This run uses the IHP SG13G2 PDK with a modified .lib file. The gates' delay, capacitance and power values were changed, so the results differ from those of the original IHP SG13G2. The other PDK files (.lef, .gds, wire RC) are unchanged.

===== config.mk =====
export PLATFORM = ihp-sg13g2
export DESIGN_NAME = cntr_config_param
export DESIGN_NICKNAME = d
export VERILOG_FILES = /design/src/rtl/cntr_config_param.sv
export SDC_FILE = /design/constraint.sdc
export NUM_CORES = 1
export LEC_CHECK = 0
export BUFFER_PORTS_ARGS = -buffer_cell sg13g2_buf_2
export CORE_ASPECT_RATIO = 0.7
export CORE_UTILIZATION = 50
export CTS_BUF_LIST = sg13g2_buf_4 sg13g2_buf_8
export CTS_CLUSTER_DIAMETER = 60
export DETAILED_ROUTE_END_ITERATION = 7
export LIB_FILES = /design/modified/sg13g2_stdcell_typ_1p20V_25C.lib
export PLACE_DENSITY = 0.71
export SLEW_MARGIN = 20
export SYNTH_ARGS = -nofsm -noshare
export SYNTH_HDL_FRONTEND = slang
export SYNTH_SLANG_ARGS = --single-unit

===== constraint.sdc =====
create_clock -name clk -period 1.6 [get_ports clk]
set_input_delay 0.32 -clock clk [delete_from_list [all_inputs] [get_ports clk]]
set_output_delay 0.32 -clock clk [all_outputs]
set_load 0.005 [all_outputs]

===== src/rtl/cntr_config_param.sv =====
// ============================================================================
// Module      : cntr_config_param
// Description : Configurable up/down counter with start/stop control, STOP/WRAP
//               modes and a programmable step clamped at the end value.
// Revision    : 1.0 - initial release
// ============================================================================
`default_nettype none

module cntr_config_param #(
  parameter int WIDTH = 4
) (
  input  logic             clk,
  input  logic             reset_n,
  input  logic             start,
  input  logic             stop,
  input  logic             en,
  input  logic             dir,
  input  logic             mode,
  input  logic [WIDTH-1:0] cntr_start,
  input  logic [WIDTH-1:0] ind_val,
  input  logic [WIDTH-1:0] incr,
  output logic [WIDTH-1:0] cntr_out,
  output logic             ind,
  output logic             done,
  output logic             busy,
  output logic             cfg_err
);

  typedef enum logic [1:0] {
    IDLE = 2'd0,
    RUN  = 2'd1,
    HALT = 2'd2
  } state_t;

  state_t           r_state, w_state_nxt;
  logic [WIDTH-1:0] r_cntr, w_cntr_nxt;
  logic             r_dir, r_mode;
  logic [WIDTH-1:0] r_start, r_end, r_incr;
  logic             r_done, w_done_nxt;
  logic             r_cfg_err, w_cfg_err_nxt;
  logic             w_cfg_ok, w_accept;
  logic             w_at_end;
  logic [WIDTH:0]   w_sum, w_diff;
  logic             w_reached;

  assign w_cfg_ok = (incr != '0) &&
                    (dir ? (cntr_start >= ind_val) : (cntr_start <= ind_val));
  assign w_accept = start && !stop && w_cfg_ok;
  assign w_at_end = (r_cntr == r_end);

  // Extra bit catches carry/borrow so a step can never silently wrap past the end.
  assign w_sum  = {1'b0, r_cntr} + {1'b0, r_incr};
  assign w_diff = {1'b0, r_cntr} - {1'b0, r_incr};
  assign w_reached = r_dir ? (w_diff[WIDTH] || (w_diff[WIDTH-1:0] <= r_end))
                           : (w_sum[WIDTH]  || (w_sum[WIDTH-1:0]  >= r_end));

  always_comb begin
    w_state_nxt   = r_state;
    w_cntr_nxt    = r_cntr;
    w_done_nxt    = 1'b0;
    w_cfg_err_nxt = 1'b0;
    if (stop) begin
      w_state_nxt = IDLE;
    end else if (start) begin
      if (w_cfg_ok) begin
        w_state_nxt = RUN;
        w_cntr_nxt  = cntr_start;
        w_done_nxt  = (cntr_start == ind_val);
      end else begin
        w_cfg_err_nxt = 1'b1;
      end
    end else if (r_state == RUN && en) begin
      if (w_at_end) begin
        // Only reachable when loaded already at the end, or after a WRAP hit.
        if (r_mode) w_cntr_nxt  = r_start;
        else        w_state_nxt = HALT;
      end else if (w_reached) begin
        w_cntr_nxt = r_end;
        w_done_nxt = 1'b1;
        if (!r_mode) w_state_nxt = HALT;
      end else begin
        w_cntr_nxt = r_dir ? w_diff[WIDTH-1:0] : w_sum[WIDTH-1:0];
      end
    end
  end

  always_ff @(posedge clk or negedge reset_n) begin
    if (!reset_n) begin
      r_state   <= IDLE;
      r_cntr    <= '0;
      r_done    <= 1'b0;
      r_cfg_err <= 1'b0;
    end else begin
      r_state   <= w_state_nxt;
      r_cntr    <= w_cntr_nxt;
      r_done    <= w_done_nxt;
      r_cfg_err <= w_cfg_err_nxt;
    end
  end

  always_ff @(posedge clk or negedge reset_n) begin
    if (!reset_n) begin
      r_dir   <= 1'b0;
      r_mode  <= 1'b0;
      r_start <= '0;
      r_end   <= '0;
      r_incr  <= '0;
    end else if (w_accept) begin
      r_dir   <= dir;
      r_mode  <= mode;
      r_start <= cntr_start;
      r_end   <= ind_val;
      r_incr  <= incr;
    end
  end

  assign cntr_out = r_cntr;
  assign done     = r_done;
  assign cfg_err  = r_cfg_err;
  assign busy     = (r_state == RUN);
  assign ind      = (r_state != IDLE) && w_at_end;

endmodule

`default_nettype wire


===== ihp-sg13g2_excerpts/config.mk =====
# From ihp-sg13g2/config.mk (excerpt)
# A value set with ?= is a default, which the design's own settings replace.
export DONT_USE_CELLS += \
sg13g2_lgcp_1 \
sg13g2_sighold \
sg13g2_slgcp_1 \
sg13g2_dfrbp_2
export IO_PLACER_V ?= Metal2
export IO_PLACER_H ?= Metal3
export CORE_MARGIN ?= 17.5
export PLACE_DENSITY ?= 0.65
export MIN_ROUTING_LAYER    ?= Metal2
export MAX_ROUTING_LAYER    ?= Metal5

===== ihp-sg13g2_excerpts/tech.lef =====
# From ihp-sg13g2/lef/sg13g2_tech.lef (excerpt)
LAYER Metal2
  TYPE ROUTING ;
  DIRECTION VERTICAL ;
  PITCH 0.48 ;
  WIDTH 0.20 ;
END Metal2
LAYER Metal3
  TYPE ROUTING ;
  DIRECTION HORIZONTAL ;
  PITCH 0.42 ;
  WIDTH 0.20 ;
END Metal3
LAYER Metal4
  TYPE ROUTING ;
  DIRECTION VERTICAL ;
  PITCH 0.48 ;
  WIDTH 0.20 ;
END Metal4
LAYER Metal5
  TYPE ROUTING ;
  DIRECTION HORIZONTAL ;
  PITCH 0.42 ;
  WIDTH 0.20 ;
END Metal5
# From ihp-sg13g2/lef/sg13g2_stdcell.lef (excerpt)
SITE CoreSite
  CLASS CORE ;
  SIZE 0.48 BY 3.78 ;
END CoreSite

===== ihp-sg13g2_excerpts/setRC.tcl =====
# From ihp-sg13g2/setRC.tcl (excerpt)
# Resistance in kohm and capacitance in pF, per um of wire. Final timing uses extracted values instead.
set_layer_rc -layer Metal2 -resistance 2.53519E-03 -capacitance 1.69121E-04
set_layer_rc -layer Metal3 -resistance 1.54329E-03 -capacitance 1.82832E-04
set_layer_rc -layer Metal4 -resistance 6.31424E-04 -capacitance 1.66454E-04
set_layer_rc -layer Metal5 -resistance 6.84051E-04 -capacitance 8.57431E-05
set_wire_rc -signal -resistance 2.07259E-03 -capacitance 1.73072E-04
set_wire_rc -clock -resistance 2.48603E-03 -capacitance 1.44812E-04

===== ihp-sg13g2_excerpts/modified/cells.lib =====
/* modified .lib: these are not the original PDK's values */
/* Excerpt of the modified library that the flow read. It holds, for a selection of cell families,
   the type with the most total area after synthesis of run 1. Some cells of the worst setup path
   after synthesis of run 1 are included. Some of that path's arcs have their delay table, with only
   the index points near the path's slews and loads. Where several tables fit an arc's edges, the
   slowest sets its delay; tables that set no delay on this path are left out. Further tables are
   examples, with their first few index points only. Everything else is left out. */
/* /design/modified/sg13g2_stdcell_typ_1p20V_25C.lib (modified) */
library (sg13g2_stdcell_typ_1p20V_25C) {
  delay_model : table_lookup;
  capacitive_load_unit (1,pf);
  leakage_power_unit : "1pW";
  time_unit : "1ns";
  voltage_unit : "1V";
  nom_voltage : 1.2;
  power_lut_template (POWER_7x7ds1) {
    variable_1 : input_transition_time;
    variable_2 : total_output_net_capacitance;
  }
  lu_table_template (TIMING_DELAY_7x7ds1) {
    variable_1 : input_net_transition;
    variable_2 : total_output_net_capacitance;
  }
  power_lut_template (passive_POWER_7x1ds1) {
    variable_1 : input_transition_time;
  }
  cell (sg13g2_a21oi_1) {
    area : 9.072;
    cell_leakage_power : 160.268;
    pin (Y) {
      direction : "output";
      function : "!((A1*A2)+B1)";
    }
    pin (A1) {
      direction : "input";
      capacitance : 0.00358656;
    }
    pin (A2) {
      direction : "input";
      capacitance : 0.00362889;
    }
    pin (B1) {
      direction : "input";
      capacitance : 0.00342517;
    }
  }
  cell (sg13g2_a221oi_1) {
    area : 14.5152;
    pin (Y) {
      direction : "output";
      function : "!((A1*A2)+(B1*B2)+C1)";
      timing () {
        related_pin : "B2";
        timing_sense : negative_unate;
        timing_type : combinational;
        when : "(A1 * !A2 * B1 * !C1)";
        cell_rise (TIMING_DELAY_7x7ds1) {
          index_1 ("0.0186, 0.0966, 0.174");
          index_2 ("0.001, 0.0234, 0.039");
          values ( \
            "0.0708418, 0.202554, 0.293141", \
            "0.0899362, 0.222809, 0.313616", \
            "0.103943, 0.240465, 0.331382" \
          );
        }
      }
    }
    pin (A1) {
      direction : "input";
      capacitance : 0.00353019;
    }
    pin (A2) {
      direction : "input";
      capacitance : 0.00357294;
    }
    pin (B1) {
      direction : "input";
      capacitance : 0.00348019;
    }
    pin (B2) {
      direction : "input";
      capacitance : 0.0035945;
    }
    pin (C1) {
      direction : "input";
      capacitance : 0.00339852;
    }
  }
  cell (sg13g2_and2_1) {
    area : 9.072;
    cell_leakage_power : 107.336;
    pin (X) {
      direction : "output";
      function : "(A*B)";
      timing () {
        related_pin : "A";
        timing_sense : positive_unate;
        timing_type : combinational;
        cell_rise (TIMING_DELAY_7x7ds1) {
          index_1 ("0.0186, 0.0966, 0.174");
          index_2 ("0.001, 0.0234, 0.039");
          values ( \
            "0.0709383, 0.144538, 0.1913", \
            "0.105381, 0.180022, 0.226703", \
            "0.127984, 0.203509, 0.250431" \
          );
        }
      }
    }
    pin (A) {
      direction : "input";
      capacitance : 0.0033816;
    }
    pin (B) {
      direction : "input";
      capacitance : 0.00337304;
    }
  }
  cell (sg13g2_buf_4) {
    area : 14.5152;
    cell_leakage_power : 381.21;
    pin (X) {
      direction : "output";
      function : "A";
    }
    pin (A) {
      direction : "input";
      capacitance : 0.00373917;
    }
  }
  cell (sg13g2_buf_8) {
    area : 23.5872;
    pin (X) {
      direction : "output";
      function : "A";
      timing () {
        related_pin : "A";
        timing_sense : positive_unate;
        timing_type : combinational;
        cell_rise (TIMING_DELAY_7x7ds1) {
          index_1 ("0.0966, 0.174, 0.3294");
          index_2 ("0.001, 0.1872");
          values ( \
            "0.0768164, 0.13751", \
            "0.0969863, 0.15929", \
            "0.126152, 0.192115" \
          );
        }
      }
    }
    pin (A) {
      direction : "input";
      capacitance : 0.00865144;
    }
  }
  cell (sg13g2_dfrbpq_1) {
    area : 48.9888;
    cell_leakage_power : 730.038;
    pin (Q) {
      direction : "output";
      function : "IQ";
      timing () {
        related_pin : "CLK";
        timing_sense : non_unate;
        timing_type : rising_edge;
        cell_rise (TIMING_DELAY_7x7ds1) {
          index_1 ("0.0186, 0.0966");
          index_2 ("0.0234, 0.039");
          values ( \
            "0.228203, 0.272818", \
            "0.267493, 0.312228" \
          );
        }
      }
    }
    pin (CLK) {
      direction : "input";
      capacitance : 0.00310204;
      internal_power () {
        rise_power (passive_POWER_7x1ds1) {
          index_1 ("0.0186, 0.0966, 0.174");
          values ( \
            "0.00972118, 0.00938124, 0.00940447" \
          );
        }
      }
    }
    pin (D) {
      direction : "input";
      capacitance : 0.00158997;
    }
    pin (RESET_B) {
      direction : "input";
      capacitance : 0.00569706;
    }
    ff (IQ,IQN) {
      clear : "RESET_B'";
      clocked_on : "CLK";
      next_state : "D";
    }
  }
  cell (sg13g2_inv_1) {
    area : 5.4432;
    cell_leakage_power : 52.9227;
    pin (Y) {
      direction : "output";
      function : "!(A)";
      timing () {
        related_pin : "A";
        timing_sense : negative_unate;
        timing_type : combinational;
        cell_rise (TIMING_DELAY_7x7ds1) {
          index_1 ("0.0186, 0.0966");
          index_2 ("0.001, 0.0234, 0.039");
          values ( \
            "0.0141896, 0.0585789, 0.0884145", \
            "0.027485, 0.0878915, 0.118916" \
          );
        }
      }
    }
    pin (A) {
      direction : "input";
      capacitance : 0.00332624;
    }
  }
  cell (sg13g2_mux2_1) {
    area : 18.144;
    cell_leakage_power : 169.974;
    pin (X) {
      direction : "output";
      function : "(!S*A0)+(S*A1)";
      timing () {
        related_pin : "S";
        timing_sense : positive_unate;
        timing_type : combinational;
        when : "(!A0 * A1)";
        cell_fall (TIMING_DELAY_7x7ds1) {
          index_1 ("0.0186, 0.0966, 0.174");
          index_2 ("0.001, 0.0234");
          values ( \
            "0.111478, 0.179326", \
            "0.142882, 0.210965", \
            "0.165509, 0.234977" \
          );
        }
      }
      internal_power () {
        related_pin : "S";
        rise_power (POWER_7x7ds1) {
          index_1 ("0.0186, 0.0966");
          index_2 ("0.001, 0.0234");
          values ( \
            "0.00825986, 0.00860621", \
            "0.00817674, 0.00850552" \
          );
        }
      }
    }
    pin (A0) {
      direction : "input";
      capacitance : 0.00383716;
    }
    pin (A1) {
      direction : "input";
      capacitance : 0.00398076;
    }
    pin (S) {
      direction : "input";
      capacitance : 0.00696943;
    }
  }
  cell (sg13g2_nand2_1) {
    area : 7.2576;
    cell_leakage_power : 110.494;
    pin (Y) {
      direction : "output";
      function : "!(A*B)";
    }
    pin (A) {
      direction : "input";
      capacitance : 0.00375171;
    }
    pin (B) {
      direction : "input";
      capacitance : 0.00387156;
    }
  }
  cell (sg13g2_nand4_1) {
    area : 10.8864;
    pin (Y) {
      direction : "output";
      function : "!(A*B*C*D)";
      timing () {
        related_pin : "D";
        timing_sense : negative_unate;
        timing_type : combinational;
        cell_fall (TIMING_DELAY_7x7ds1) {
          index_1 ("0.0186, 0.0966");
          index_2 ("0.001, 0.0234, 0.039");
          values ( \
            "0.0804676, 0.253063, 0.371936", \
            "0.10553, 0.281285, 0.400508" \
          );
        }
      }
    }
    pin (A) {
      direction : "input";
      capacitance : 0.00373234;
    }
    pin (B) {
      direction : "input";
      capacitance : 0.00391344;
    }
    pin (C) {
      direction : "input";
      capacitance : 0.00393779;
    }
    pin (D) {
      direction : "input";
      capacitance : 0.00389914;
    }
  }
  cell (sg13g2_nor2_1) {
    area : 7.2576;
    cell_leakage_power : 99.5082;
    pin (Y) {
      direction : "output";
      function : "!(A+B)";
    }
    pin (A) {
      direction : "input";
      capacitance : 0.00437858;
    }
    pin (B) {
      direction : "input";
      capacitance : 0.00420345;
    }
  }
  cell (sg13g2_nor2_2) {
    area : 10.8864;
    pin (Y) {
      direction : "output";
      function : "!(A+B)";
      timing () {
        related_pin : "B";
        timing_sense : negative_unate;
        timing_type : combinational;
        cell_fall (TIMING_DELAY_7x7ds1) {
          index_1 ("0.0186, 0.0966, 0.174, 0.3294");
          index_2 ("0.0234, 0.039");
          values ( \
            "0.0466582, 0.0637538", \
            "0.0853088, 0.107251", \
            "0.110607, 0.138674", \
            "0.147347, 0.184774" \
          );
        }
      }
    }
    pin (A) {
      direction : "input";
      capacitance : 0.00835678;
    }
    pin (B) {
      direction : "input";
      capacitance : 0.00807022;
    }
  }
  cell (sg13g2_o21ai_1) {
    area : 9.072;
    cell_leakage_power : 97.5128;
    pin (Y) {
      direction : "output";
      function : "!((A1+A2)*B1)";
      timing () {
        related_pin : "B1";
        timing_sense : negative_unate;
        timing_type : combinational;
        when : "(!A1 * A2)";
        cell_rise (TIMING_DELAY_7x7ds1) {
          index_1 ("0.0966, 0.174");
          index_2 ("0.001, 0.0234, 0.039");
          values ( \
            "0.0519917, 0.153146, 0.208708", \
            "0.0650128, 0.190788, 0.250901" \
          );
        }
      }
      internal_power () {
        related_pin : "B1";
        rise_power (POWER_7x7ds1) {
          index_1 ("0.0186, 0.0966");
          index_2 ("0.001, 0.0234, 0.039");
          values ( \
            "0.0022785, 0.00296946, 0.0029592", \
            "0.00207216, 0.00265191, 0.00270434" \
          );
        }
      }
    }
    pin (A1) {
      direction : "input";
      capacitance : 0.00485503;
    }
    pin (A2) {
      direction : "input";
      capacitance : 0.00481046;
    }
    pin (B1) {
      direction : "input";
      capacitance : 0.00462187;
    }
  }
  cell (sg13g2_or4_2) {
    area : 16.3296;
    cell_leakage_power : 243.222;
    pin (X) {
      direction : "output";
      function : "(A+B+C+D)";
      timing () {
        related_pin : "A";
        timing_sense : positive_unate;
        timing_type : combinational;
        cell_rise (TIMING_DELAY_7x7ds1) {
          index_1 ("0.0186, 0.0966");
          index_2 ("0.001, 0.0468, 0.078");
          values ( \
            "0.0637262, 0.125736, 0.162108", \
            "0.100941, 0.163156, 0.199498" \
          );
        }
      }
    }
    pin (A) {
      direction : "input";
      capacitance : 0.00264496;
    }
    pin (B) {
      direction : "input";
      capacitance : 0.00256998;
    }
    pin (C) {
      direction : "input";
      capacitance : 0.0025374;
    }
    pin (D) {
      direction : "input";
      capacitance : 0.0024494;
    }
  }
  cell (sg13g2_xnor2_1) {
    area : 14.5152;
    cell_leakage_power : 161.657;
    pin (Y) {
      direction : "output";
      function : "!(A^B)";
      timing () {
        related_pin : "A";
        timing_sense : non_unate;
        timing_type : combinational;
        cell_rise (TIMING_DELAY_7x7ds1) {
          index_1 ("0.0186, 0.0966");
          index_2 ("0.001, 0.0234, 0.039");
          values ( \
            "0.0456927, 0.156589, 0.232131", \
            "0.0688278, 0.18361, 0.259458" \
          );
        }
      }
    }
    pin (A) {
      direction : "input";
      capacitance : 0.00685858;
    }
    pin (B) {
      direction : "input";
      capacitance : 0.00620774;
    }
  }
}

# results with the modified .lib
# ---- Word level (Yosys, flattened, before mapping)
# Index checks and enable logic that the tools add are counted.
dict set report totals {
  reg_bits 22
  out_inout_bits 8
  elab_cells 62
}
dict set report classes {
  add_sub_neg 2
  order_cmp 4
  n_eq_ne 6
  muxes 25
  bitwise 1
  n_reduce_logical 15
}
# cell n
set op_table {}
lappend op_table {{two-way mux 4 bit} 7}
lappend op_table {{two-way mux 2 bit} 7}
lappend op_table {{two-way mux 1 bit} 11}
lappend op_table {{equality test 4 bit} 2}
lappend op_table {{greater-or-equal comparator 4 bit} 2}
lappend op_table {{less-or-equal comparator 4 bit} 2}
lappend op_table {{nonzero test 4 bit} 2}
lappend op_table {{adder 4 x 4 -> 5 bit} 1}
lappend op_table {{logical AND 1 bit} 5}
lappend op_table {{subtractor 4 x 4 -> 5 bit} 1}
lappend op_table {{AND reduction 4 bit} 1}
lappend op_table {{nonzero test 2 bit} 2}
lappend op_table {{!= test 3 x 1 -> 1 bit (second input constant)} 1}
lappend op_table {{!= test 3 bit (second input constant)} 1}
lappend op_table {{AND reduction 3 bit} 1}
lappend op_table {{nonzero test 3 bit} 1}
lappend op_table {{equality test 2 x 1 -> 1 bit (second input constant)} 1}
lappend op_table {{logical OR 1 bit} 2}
lappend op_table {{!= test 2 x 1 -> 1 bit (second input constant)} 1}
lappend op_table {{logical NOT 1 bit} 1}
lappend op_table {{NOT 1 bit} 1}

# ---- Longest topological paths before layout
# Gate-level depths: netlist of run 1.
dict set report logic_depth {
  word_depth 9
  mapped_depth 11
  depth_no_buf 10
}

# ---- Least setup slack after synthesis of run 1
# OpenSTA, ideal clock, no wires.
dict set report synth_timing {
  path_type {register -> register}
  startpoint {register r_cntr[0], in the netlist cntr_out[0]}
  endpoint {register r_cntr[2], in the netlist cntr_out[2]}
  setup_ns 0.132
  arrival_time_ns 1.436
  required_ns 1.468
  slack_ns 0.031
  stages_incl_launch_ff 12
  n_path_buf 1
  synth_period_minus_slack_ns 1.569
  path_cell_list {dfrbpq_1 > buf_8 > nand2b_1 > nand3_1 > nand4_1 > o21ai_1 > nand3_1 > a21o_1 > a221oi_1 > nor2_2 > mux2_1 > a221oi_1}
}
dict set report synth_between {
  elab_chain_cells 8
  word_cells_on_any_way 15
  classes_between {add/sub (2); order compare (2); eq/ne (2); mux (6); reduce/logical (3)}
}
# element line_no
set synth_rtl {}
lappend synth_rtl {{start: declaration} 36} ;# logic [WIDTH-1:0] r_cntr, w_cntr_nxt;
lappend synth_rtl {{start signal: assignment} 95} ;# r_cntr <= w_cntr_nxt;
lappend synth_rtl {{adder 4 x 4 -> 5 bit or subtractor 4 x 4 -> 5 bit (tied branches)} {52, 53}}
lappend synth_rtl {{greater-or-equal comparator 4 bit or less-or-equal comparator 4 bit (tied branches)} {55, 54}}
lappend synth_rtl {{logical OR 1 bit (on tied branches)} {55, 54}}
lappend synth_rtl {{two-way mux 1 bit} 54} ;# assign w_reached = r_dir ? (w_diff[WIDTH] || (w_diff[WIDTH-1:0] <= r_end))
lappend synth_rtl {{two-way mux 4 bit} 77} ;# end else if (w_reached) begin
lappend synth_rtl {{two-way mux 4 bit} 73} ;# if (w_at_end) begin
lappend synth_rtl {{two-way mux 4 bit} 72} ;# end else if (r_state == RUN && en) begin
lappend synth_rtl {{two-way mux 4 bit} 64} ;# end else if (start) begin
# Several ways; a longest one is shown, not always the timed one. The select of a mux whose other input is x is not followed.
# A chain may end at the register's enable or synchronous reset.

# ---- Worst setup path after layout of run 1
dict set report layout_timing {
  startpoint {register r_incr[1]}
  endpoint {register r_cntr[1], in the netlist cntr_out[1]}
}
dict set report layout_between {
  elab_chain_cells 8
  word_cells_on_any_way 12
  classes_between {add/sub (2); order compare (2); mux (6); reduce/logical (2)}
}
# element line_no
set layout_rtl {}
lappend layout_rtl {{start: declaration} 38} ;# logic [WIDTH-1:0] r_start, r_end, r_incr;
lappend layout_rtl {{start signal: assignment} 113} ;# r_incr <= incr;
lappend layout_rtl {{adder 4 x 4 -> 5 bit or subtractor 4 x 4 -> 5 bit (tied branches)} {52, 53}}
lappend layout_rtl {{greater-or-equal comparator 4 bit or less-or-equal comparator 4 bit (tied branches)} {55, 54}}
lappend layout_rtl {{logical OR 1 bit (on tied branches)} {55, 54}}
lappend layout_rtl {{two-way mux 1 bit} 54}
lappend layout_rtl {{two-way mux 4 bit (*)} 77}
lappend layout_rtl {{two-way mux 4 bit (*)} 73}
lappend layout_rtl {{two-way mux 4 bit (*)} 72}
lappend layout_rtl {{two-way mux 4 bit (*)} 64}
# Mark *: on every way between the ends. The rest lies on a longest branch, timed or not. The select of a mux whose other input is x is not followed.

# ---- The excerpt's cells in the synthesized netlist of run 1
# cell_type n total_area_um2
set synth_cells_by_type {}
lappend synth_cells_by_type {dfrbpq_1 22 1077.8}
lappend synth_cells_by_type {mux2_1 16 290.3}
lappend synth_cells_by_type {o21ai_1 28 254.0}
lappend synth_cells_by_type {nor2_1 21 152.4}
lappend synth_cells_by_type {a21oi_1 14 127.0}
lappend synth_cells_by_type {xnor2_1 8 116.1}
lappend synth_cells_by_type {buf_4 7 101.6}
lappend synth_cells_by_type {nand2_1 14 101.6}
lappend synth_cells_by_type {inv_1 17 92.5}
lappend synth_cells_by_type {a221oi_1 6 87.1}
lappend synth_cells_by_type {buf_8 3 70.8}
lappend synth_cells_by_type {and2_1 7 63.5}
lappend synth_cells_by_type {nand4_1 3 32.7}
lappend synth_cells_by_type {or4_2 1 16.3}
lappend synth_cells_by_type {nor2_2 1 10.9}
lappend synth_cells_by_type {{other types (17)} 56 644.0}
lappend synth_cells_by_type {{all cells} 224 3238.6}

# ---- Worst setup path after synthesis of run 1, arc by arc
# OpenSTA, ideal clock, no wires.
dict set report synth_launch {
  path_type {register -> register}
  launch_clock_arrival_ns 0.0000
}
# cell_type pins edges in_slew_ns fanout load_pF cell_delay_ns t_out_ns
set synth_arcs {}
lappend synth_arcs {dfrbpq_1 {CLK to Q} {rise to rise} 0.0000 5 0.0300 0.2376 0.2376}
lappend synth_arcs {buf_8 {A to X} {rise to rise} 0.1332 10 0.0358 0.0979 0.3354}
lappend synth_arcs {nand2b_1 {B to Y} {rise to fall} 0.0297 3 0.0107 0.0805 0.4159}
lappend synth_arcs {nand3_1 {B to Y} {fall to rise} 0.0732 1 0.0041 0.0572 0.4731}
lappend synth_arcs {nand4_1 {D to Y} {rise to fall} 0.0427 3 0.0120 0.1738 0.6469}
lappend synth_arcs {o21ai_1 {B1 to Y} {fall to rise} 0.1632 2 0.0081 0.1017 0.7486}
lappend synth_arcs {nand3_1 {C to Y} {rise to fall} 0.1242 1 0.0033 0.1006 0.8492}
lappend synth_arcs {a21o_1 {A2 to X} {fall to fall} 0.0579 1 0.0035 0.0816 0.9308}
lappend synth_arcs {a221oi_1 {B2 to Y} {fall to rise} 0.0194 2 0.0134 0.1437 1.0745}
lappend synth_arcs {nor2_2 {B to Y} {rise to fall} 0.1543 6 0.0370 0.1274 1.2019}
lappend synth_arcs {mux2_1 {S to X} {fall to fall} 0.0894 1 0.0035 0.1476 1.3495}
lappend synth_arcs {a221oi_1 {A2 to Y} {fall to rise} 0.0385 1 0.0016 0.0868 1.4363}
dict set report synth_capture {
  arrival_time_ns 1.4363
  required_ns 1.4675
  slack_ns 0.0313
}

# results with the modified .lib
==> summary.txt, run 1 <==
Outcome
  – Status: complete, but fails checks
  – Failing checks: setup timing

Detailed routing
  – Remaining antenna violation count after routing: 0
  – DRC viols: 0
  – Final WL: 6940 um
  – Routed WL per cell: 22.4 um
  – Detailed-route via count: 1774
  – First-iteration detailed-routing DRC count: 129
  – Via density per instance: 5.72
  – DRT Pass-1 Iters: 6

Global route
  – Number of global-route vias before repair: 1902
  – GR Overflow Total: 0
  – First-pass GRT wire length: 11400 um
  – Initial antenna violation count: 0
  – Tot GR Track Use: 7.38%
  – Pin count of the biggest net entering global routing: 9

Final layout
  – Ant diodes: 0
  – Syn-to-layout area delta: 21.6%
  – Final nets: 329
  – Fillers: 351
  – Final core occ: 64.1%
  – Layout cell share with drive strength beyond 1: 21.9%

Floorplanning
  – Die Width: 131 um
  – Core area: 6140 sq um
  – Total I/O pin count: 27
  – Die Span Y: 102 um
  – Die area: 13400 sq um
  – Tap cells: 0
  – Row count: 17
  – Initial core utilization: 52.8%

STA
  – Slew of the pin with the lowest slew margin: 230 ps
  – Period minus WS final: 1630 ps
  – Fin crit share: 102%
  – Unrepaired setup endpoints after global routing: yes
  – Min setup slack post-route: -34.1 ps
  – Final setup viols: 5
  – Worst Hold Margin: 279 ps
  – Final hold viol count: 0
  – Clock Skews: 3.75 ps
  – Setup TNS Final: -135 ps
  – Slew Limit Headroom: 90.8%
  – Final Max Tran Viols: 0
  – Max Clk Rate: 612 MHz
  – Max-fanout violation count: 0

Synth
  – Largest cells by area after synthesis: dfrbpq_1, mux2_1, o21ai_1
  – Mapped Area: 3240 sq um
  – Post-synthesis mux area share: 10.2%
  – Synth warn: 1
  – Post-synthesis compound-gate area fraction: 17.0%
  – Synth cell types: 32
  – Largest family of logic cells by synthesized area: simple AND/OR/NAND/NOR gates
  – Yosys top cell by area: dfrbpq_1
  – Syn Area/Cell: 14.5 sq um
  – Synth Net Count: 243
  – Post-synthesis xor/xnor area fraction: 6.27%
  – Top FF cell, synth: dfrbpq_1
  – Mapped Cells: 224
  – Synth top area share: 33.3%
  – Simple-Gate Fraction of Synth Area: 23.1%
  – Seq cells post-synth: 22
  – Sequential share of the synthesized area: 33.3%

Clock tree
  – Root Driver: buf_4
  – Clock Path Buffers: 2
  – CTS tree: done
  – CTS sink count: 22
  – TritonCTS Buffers: 5
  – Clock-pin transition on the worst setup and hold timing paths: 40 ps
  – Clock Latency Late Sink: 160 ps
  – CTS H-Tree Depth: 2
  – Post-CTS Hold Fix Bufs: 0

Setup path
  – Crit-path max FO: 4
  – Crit path max-delay cell type: dfrbpq_2
  – Worst EP required: 1620 ps
  – Reg2reg start: r_incr[1]$_DFFE_PN0P_
  – Sum of buffers and inverters on the critical path: 4
  – Worst setup EP type: register
  – Critical path startpoint category: register
  – Worst-path cell chain: buf_2 -> and2_1 -> nor3_2 -> a221oi_1 -> buf_1 -> buf_1 -> a21oi_2 -> nand3_1 -> a21oi_1 -> nor3_2 -> nor2_2 -> buf_8 -> mux2_1 -> a221oi_1
  – CP arrival: 1650 ps
  – Worst Setup SP: r_incr[1]$_DFFE_PN0P_
  – Highest cell delay on the worst timing path: 210 ps
  – Delay-heaviest family, CP: simple AND/OR/NAND/NOR gates
  – Critical path class: register to register

Pwr
  – Sequential power share: 34.8%
  – Int Pwr: 1630 uW
  – Lkg Pwr: 0.164 uW
  – P per Cell Area: 657 nW/um^2
  – Final Power: 2590 uW
  – Clock Power Share: 10.7%
  – Net Sw Power: 955 uW
  – Comb pwr share: 54.5%
  – Sw frac: 36.9%
  – Peak supply drop: 5110 uV

Flow run
  – Maxcap violations: 0

Min path
  – Hold Startpoint: stop
  – HP Class: input pin to register

Placement
  – Pre-CTS setup slack: -68.2 ps
  – PortBufs: 26
  – Final HPWL DP: 5580 um
  – Routability cong.: 0.473
final timing paths:
path / cells past startpoint / end / slack, ps
max in group asynchronous: 2 / cfg_err$_DFF_PN0_ / 930
max reg2reg: 14 / cntr_out[1]$_DFFE_PN0P_ / -30
min: 2 / r_state[0]$_DFFE_PN0P_ / 280
min in group asynchronous: 1 / r_mode$_DFFE_PN0P_ / 400
max: 14 / cntr_out[1]$_DFFE_PN0P_ / -30
min reg2reg: 2 / r_start[3]$_DFFE_PN0P_ / 300
synthesized netlist by cell type, types with 6 or more instances:
| cell type | count |
|---|---|
| and2_1 | 7 |
| nor2b_1 | 10 |
| o21ai_1 | 28 |
| nor3_1 | 6 |
| a21oi_1 | 14 |
| mux2_1 | 16 |
| buf_4 | 7 |
| inv_1 | 17 |
| nand2b_1 | 10 |
| dfrbpq_1 | 22 |
| xnor2_1 | 8 |
| xor2_1 | 6 |
| a221oi_1 | 6 |
| nor2_1 | 21 |
| nand2_1 | 14 |
timing repair:
item | CTS | global route
endpoints found under the setup margin | 4 | 15
setup buffers | 4 | 2
resized for setup | 8 | 14
pin swaps | 7 | 12
power groups by stage:
stage               clock [uW]  combinational, uW  sequential [uW]
floorplan                    0                946              871
global placement             0               1250              888
detailed placement           0               1260              891
CTS                        281               1320              895
global route               304               1550              912
finish                     276               1410              900
placed cells by master, fill, tap and decap left out, types with 13 or more instances in the layout:
master    count
a21oi_1      13
buf_1        53
buf_2        34
dfrbpq_1     18
inv_1        19
mux2_1       16
nand2_1      13
nor2_1       17
o21ai_1      28
kinds of logic after synthesis:
group / Yosys count
xor+xnor: 14
flops: 22
compound gates: 55
mux: 18
simple gates: 85
buf+inv: 30
metrics by stage:
step	instance area (sq um)	std cells
floorplan	3240	224
global placement	3710	297
detailed placement	3710	297
CTS	3860	308
global route	3940	310
finish	3940	310
flip-flops by register name, indices dropped and copies added, names as in the netlist:
register,count
r_mode,1
r_incr,4
r_dir,1
done,1
r_end,4
r_state,2
cntr_out,4
r_start,4
cfg_err,1
metal layers:
metal   share of wire (%)  wire (um)  vias up  GRT usage, %
Metal5                  0          0        -             0
Metal4                1.7        115        0             0
Metal3                 46       3230       27          12.3
Metal2                 52       3600      789          17.9
Metal1                  -          -      958             -
final cells by class:
class / count / area [sq um] / area share, %
Clock buffer: 5 / 72.6 / 1.84
Clock inverter: 2 / 10.9 / 0.276
Inverter: 17 / 92.5 / 2.35
Multi-Input combinational cell: 172 / 1890 / 48.1
Sequential cell: 22 / 1090 / 27.6
Timing Repair Buffer: 92 / 784 / 19.9
(Power assumes the default switching activity.)
==> inputs of run 2 (changes only) <==
- CORE_MARGIN: unset -> 30
# results with the modified .lib
==> summary.txt, run 2 (synthesis gave the netlist of run 1 again) <==
Outcome
  – Status: complete, but fails checks
  – Failing checks: setup timing

STA
  – Max Clk Rate: 612 MHz
  – Slew Limit Headroom: 84.5%
  – Setup TNS Final: -81.0 ps
  – Worst Hold Margin: 284 ps
  – Final Max Tran Viols: 0
  – Min setup slack post-route: -32.8 ps
  – Slew of the pin with the lowest slew margin: 388 ps
  – Fin crit share: 102%
  – Period minus WS final: 1630 ps
  – Clock Skews: 6.40 ps
  – Final setup viols: 4
  – Unrepaired setup endpoints after global routing: yes
  – Max-fanout violation count: 0
  – Final hold viol count: 0

Setup path
  – Reg2reg start: r_incr[1]$_DFFE_PN0P_
  – Critical path startpoint category: register
  – Critical path class: register to register
  – R2r endpoint: cntr_out[1]$_DFFE_PN0P_
  – Crit-path max FO: 6
  – Worst setup EP type: register
  – Worst R2R Path Depth: 14
  – CP arrival: 1660 ps
  – R2r setup slk: -30 ps
  – Worst EP required: 1620 ps

Min path
  – Hold Crit Depth: 2
  – Hold Startpoint: stop
  – HP Class: input pin to register
  – Hold endpoint: r_state[0]$_DFFE_PN0P_

Detailed routing
  – Remaining antenna violation count after routing: 0
  – DRC viols: 0
  – Final WL: 7540 um
  – First-iteration detailed-routing DRC count: 90
  – Detailed-route via count: 1890
  – DRT Pass-1 Iters: 4
  – Routed WL per cell: 23.1 um
  – Via density per instance: 5.78

Floorplanning
  – Tap cells: 0
  – Initial core utilization: 52.8%
  – Total I/O pin count: 27
  – Core area: 6140 sq um
  – Die Span Y: 127 um
  – Die area: 19900 sq um
  – Row count: 17
  – Die Width: 156 um

Pwr
  – Lkg Pwr: 0.159 uW
  – P per Cell Area: 653 nW/um^2
  – Peak supply drop: 6750 uV

Clock tree
  – Clock-pin transition on the worst setup and hold timing paths: 40 ps
  – CTS H-Tree Depth: 2
  – Post-CTS Hold Fix Bufs: 0
  – Clock Path Buffers: 2
  – Root Driver: buf_4
  – CTS tree: done
  – TritonCTS Buffers: 5
  – CTS sink count: 22
  – Clock Latency Late Sink: 160 ps

Final layout
  – Most frequent cells in the layout: buf_1, buf_2, o21ai_1
  – Final nets: 346
  – Fillers: 335
  – Ant diodes: 0
  – Syn-to-layout area delta: 25.6%
  – Layout cell share with drive strength beyond 1: 22.0%
  – Commonest non-fill, non-tap cell in the layout: buf_1

Global route
  – First-pass GRT wire length: 11600 um
  – Number of global-route vias before repair: 1935
  – Initial antenna violation count: 0
  – Pin count of the biggest net entering global routing: 9
  – GR Overflow Total: 0
  – Tot GR Track Use: 5.15%

Placement
  – Routability cong.: 0.496
  – PortBufs: 26
  – Final HPWL DP: 6090 um

Flow run
  – Maxcap violations: 0
run 2: per-layer routing:
metal   wire (um)  global-route usage [%]  part of all wire (%)
Metal2       3930                    12.6                    52
Metal3       3360                    8.44                    45
Metal4        249                       0                   3.3
Metal5          4                       0                 0.053
run 2: cell type report:
type	instances	area [sq um]	share of cell area (%)
Multi-Input combinational cell	172	1870	46.0
Sequential cell	22	1090	26.8
Timing Repair Buffer	109	931	22.9
Inverter	17	92.5	2.27
Clock buffer	5	72.6	1.78
Clock inverter	2	10.9	0.268
run 2: what timing repair did:
item,in CTS,in global routing
endpoints found under the setup margin,7,11
setup buffers,7,13
gates resized for setup,8,10
gates cloned,0,0
pin swaps,6,11
run 2: worst max path at each step:
stage | start | endpoint
finish | r_incr[1]$_DFFE_PN0P_ | cntr_out[1]$_DFFE_PN0P_
global route | r_end[0]$_DFFE_PN0P_ | cntr_out[1]$_DFFE_PN0P_
CTS | r_end[0]$_DFFE_PN0P_ | cntr_out[1]$_DFFE_PN0P_
detailed placement | cntr_out[0]$_DFFE_PN0P_ | cntr_out[1]$_DFFE_PN0P_
global placement | r_end[0]$_DFFE_PN0P_ | cntr_out[2]$_DFFE_PN0P_
floorplan | cntr_out[0]$_DFFE_PN0P_ | cntr_out[2]$_DFFE_PN0P_
run 2: critical path, cell delays in order (launching register included):
cell and delay [ps]:
dfrbpq_2 210, buf_2 80, nor2_1 140, nor3_2 70
a221oi_1 130, buf_2 110, o21ai_1 100, buf_1 80
nand2_1 30, a21oi_1 50, nor3_2 110, nor2_2 70
buf_8 70, mux2_1 140, a221oi_1 100
run 2: where the power goes:
group          total [uW]  switching [uW]  internal (uW)
logic                1470             747            724
registers             907             101            806
clock network         277             132            146
total                2660             980           1680
run 2: metrics by stage:
stage               instance area [sq um]  std cells  worst slack, ps  util [%]  total power [uW]
floorplan                            3240        224             31.3         -              1820
global placement                     3740        300            -8.56      60.9              2090
detailed placement                   3740        300            -88.1      60.9              2130
CTS                                  3900        314            -1.56      63.5              2500
global route                         4070        327             -130      66.3              2810
finish                               4070        327            -32.8      66.3              2660
==> inputs of run 3 (changes only) <==
- SKIP_CTS_REPAIR_TIMING: unset -> 1
# results with the modified .lib
==> summary.txt, run 3 (synthesis gave the netlist of run 1 again) <==
Outcome
  – Status: complete, but fails checks
  – Failing checks: setup timing

Detailed routing
  – First-iteration detailed-routing DRC count: 138
  – Via density per instance: 5.90
  – Routed WL per cell: 23.7 um
  – Remaining antenna violation count after routing: 0
  – Wl on Metal2: 3870 um
  – DR WL Metal3: 3420 um
  – DRT Pass-1 Iters: 4
  – Detailed-route via count: 1916
  – DRC viols: 0
  – DR WL Metal4: 405 um
  – DR top layer: Metal4
  – Final WL: 7700 um

Floorplanning
  – Core area: 6140 sq um
  – Initial core utilization: 52.8%
  – Die Span Y: 127 um
  – Die area: 19900 sq um
  – Tap cells: 0
  – Row count: 17
  – Total I/O pin count: 27
  – Die Width: 156 um

Placement
  – PortBufs: 26
  – Final HPWL DP: 6090 um
  – Routability cong.: 0.496
  – Pre-CTS setup slack: -88.1 ps
  – Dpl cells: 300

Setup path
  – CP arrival: 1740 ps
  – Crit-path max FO: 6
  – Worst EP required: 1640 ps
  – Worst setup EP type: register
  – Critical path startpoint category: register
  – Critical path class: register to register

STA
  – Slew Limit Headroom: 84.7%
  – Final Max Tran Viols: 0
  – Min setup slack post-route: -102 ps
  – Fin crit share: 106%
  – Final setup viols: 7
  – Max Clk Rate: 587 MHz
  – Period minus WS final: 1700 ps
  – Slew of the pin with the lowest slew margin: 382 ps
  – Final hold viol count: 0
  – Worst Hold Margin: 281 ps
  – Unrepaired setup endpoints after global routing: yes
  – Max-fanout violation count: 0
  – Clock Skews: 5.58 ps

Pwr
  – Final Power: 2650 uW
  – P per Cell Area: 653 nW/um^2
  – Lkg Pwr: 0.160 uW
  – Peak supply drop: 5630 uV

Global route
  – Initial antenna violation count: 0
  – GR Overflow Total: 0
  – Pin count of the biggest net entering global routing: 9
  – First-pass GRT wire length: 11400 um
  – Tot GR Track Use: 5.05%
  – Number of global-route vias before repair: 1911

Min path
  – HP Class: input pin to register

Clock tree
  – CTS H-Tree Depth: 2
  – TritonCTS Buffers: 5
  – CTS sink count: 22
  – CTS tree: done
  – Clock Path Buffers: 2
  – Root Driver: buf_4
  – Clock Latency Late Sink: 160 ps
  – Clock-pin transition on the worst setup and hold timing paths: 40 ps

Final layout
  – Syn-to-layout area delta: 25.5%
  – Final Non-Filler Cells: 325
  – Final nets: 344
  – Commonest non-fill, non-tap cell in the layout: buf_1
  – Layout cell share with drive strength beyond 1: 22.5%
  – Ant diodes: 0
  – Most frequent cells in the layout: buf_1, buf_2, o21ai_1

Flow run
  – Maxcap violations: 0
==> run 3: changes by cell type in the layout (fill, tap and decap cells not counted), sizes merged <==
cell,delta
buf,-2
==> run 3: worst paths after layout <==
path | cells after the start | slack (ps) | from | endpoint
max in group asynchronous | 2 | 940 | reset_n | done$_DFF_PN0_
min in group asynchronous | 1 | 390 | reset_n | r_state[1]$_DFFE_PN0P_
setup reg to reg | 15 | -100 | cntr_out[1]$_DFFE_PN0P_ | r_state[1]$_DFFE_PN0P_
hold reg to reg | 2 | 310 | r_start[3]$_DFFE_PN0P_ | r_start[3]$_DFFE_PN0P_
setup / recovery | 15 | -100 | cntr_out[1]$_DFFE_PN0P_ | r_state[1]$_DFFE_PN0P_
hold / removal | 2 | 280 | stop | r_state[0]$_DFFE_PN0P_
==> run 3: per-stage QoR <==
step | setup TNS [ps] | cell area [sq um] | util (%)
2_1_floorplan | 0 | 3240 | -
3_3_place_gp | -11.3 | 3740 | 60.9
3_5_place_dp | -469 | 3740 | 60.9
4_1_cts | -520 | 3820 | 62.3
5_1_grt | -1010 | 4060 | 66.2
6_report | -440 | 4060 | 66.2
==> run 3: final cells by class <==
class | instances | area (sq um)
timing repair buffer | 107 | 925
inverter | 17 | 92.5
multi-input combinational | 172 | 1880
sequential | 22 | 1090
fill | 335 | 2070
clock buffer | 5 | 72.6
clock inverter | 2 | 10.9
==> run 3: per-layer routing <==
layer / global-route usage [%] / up-vias
Metal1: - / 986
Metal2: 12.2 / 853
Metal3: 8.40 / 77
Metal4: 0 / 0
Metal5: 0 / -
==> run 3: worst max-delay path, cell delays in order, from the launching register on <==
cell	delay, ps
dfrbpq_2	230
buf_2	80
nand2b_1	60
o21ai_1	50
buf_2	100
xor2_1	180
buf_1	100
a21oi_1	50
o21ai_1	120
a21oi_2	70
nor3_2	140
nor2_2	70
buf_8	70
buf_2	60
o21ai_1	90
and2_1	110
==> run 3: where the power goes <==
| group | switching, uW | internal, uW | total [uW] |
|---|---|---|---|
| Clock | 133 | 146 | 279 |
| Combinational | 749 | 717 | 1470 |
| Sequential | 105 | 805 | 910 |
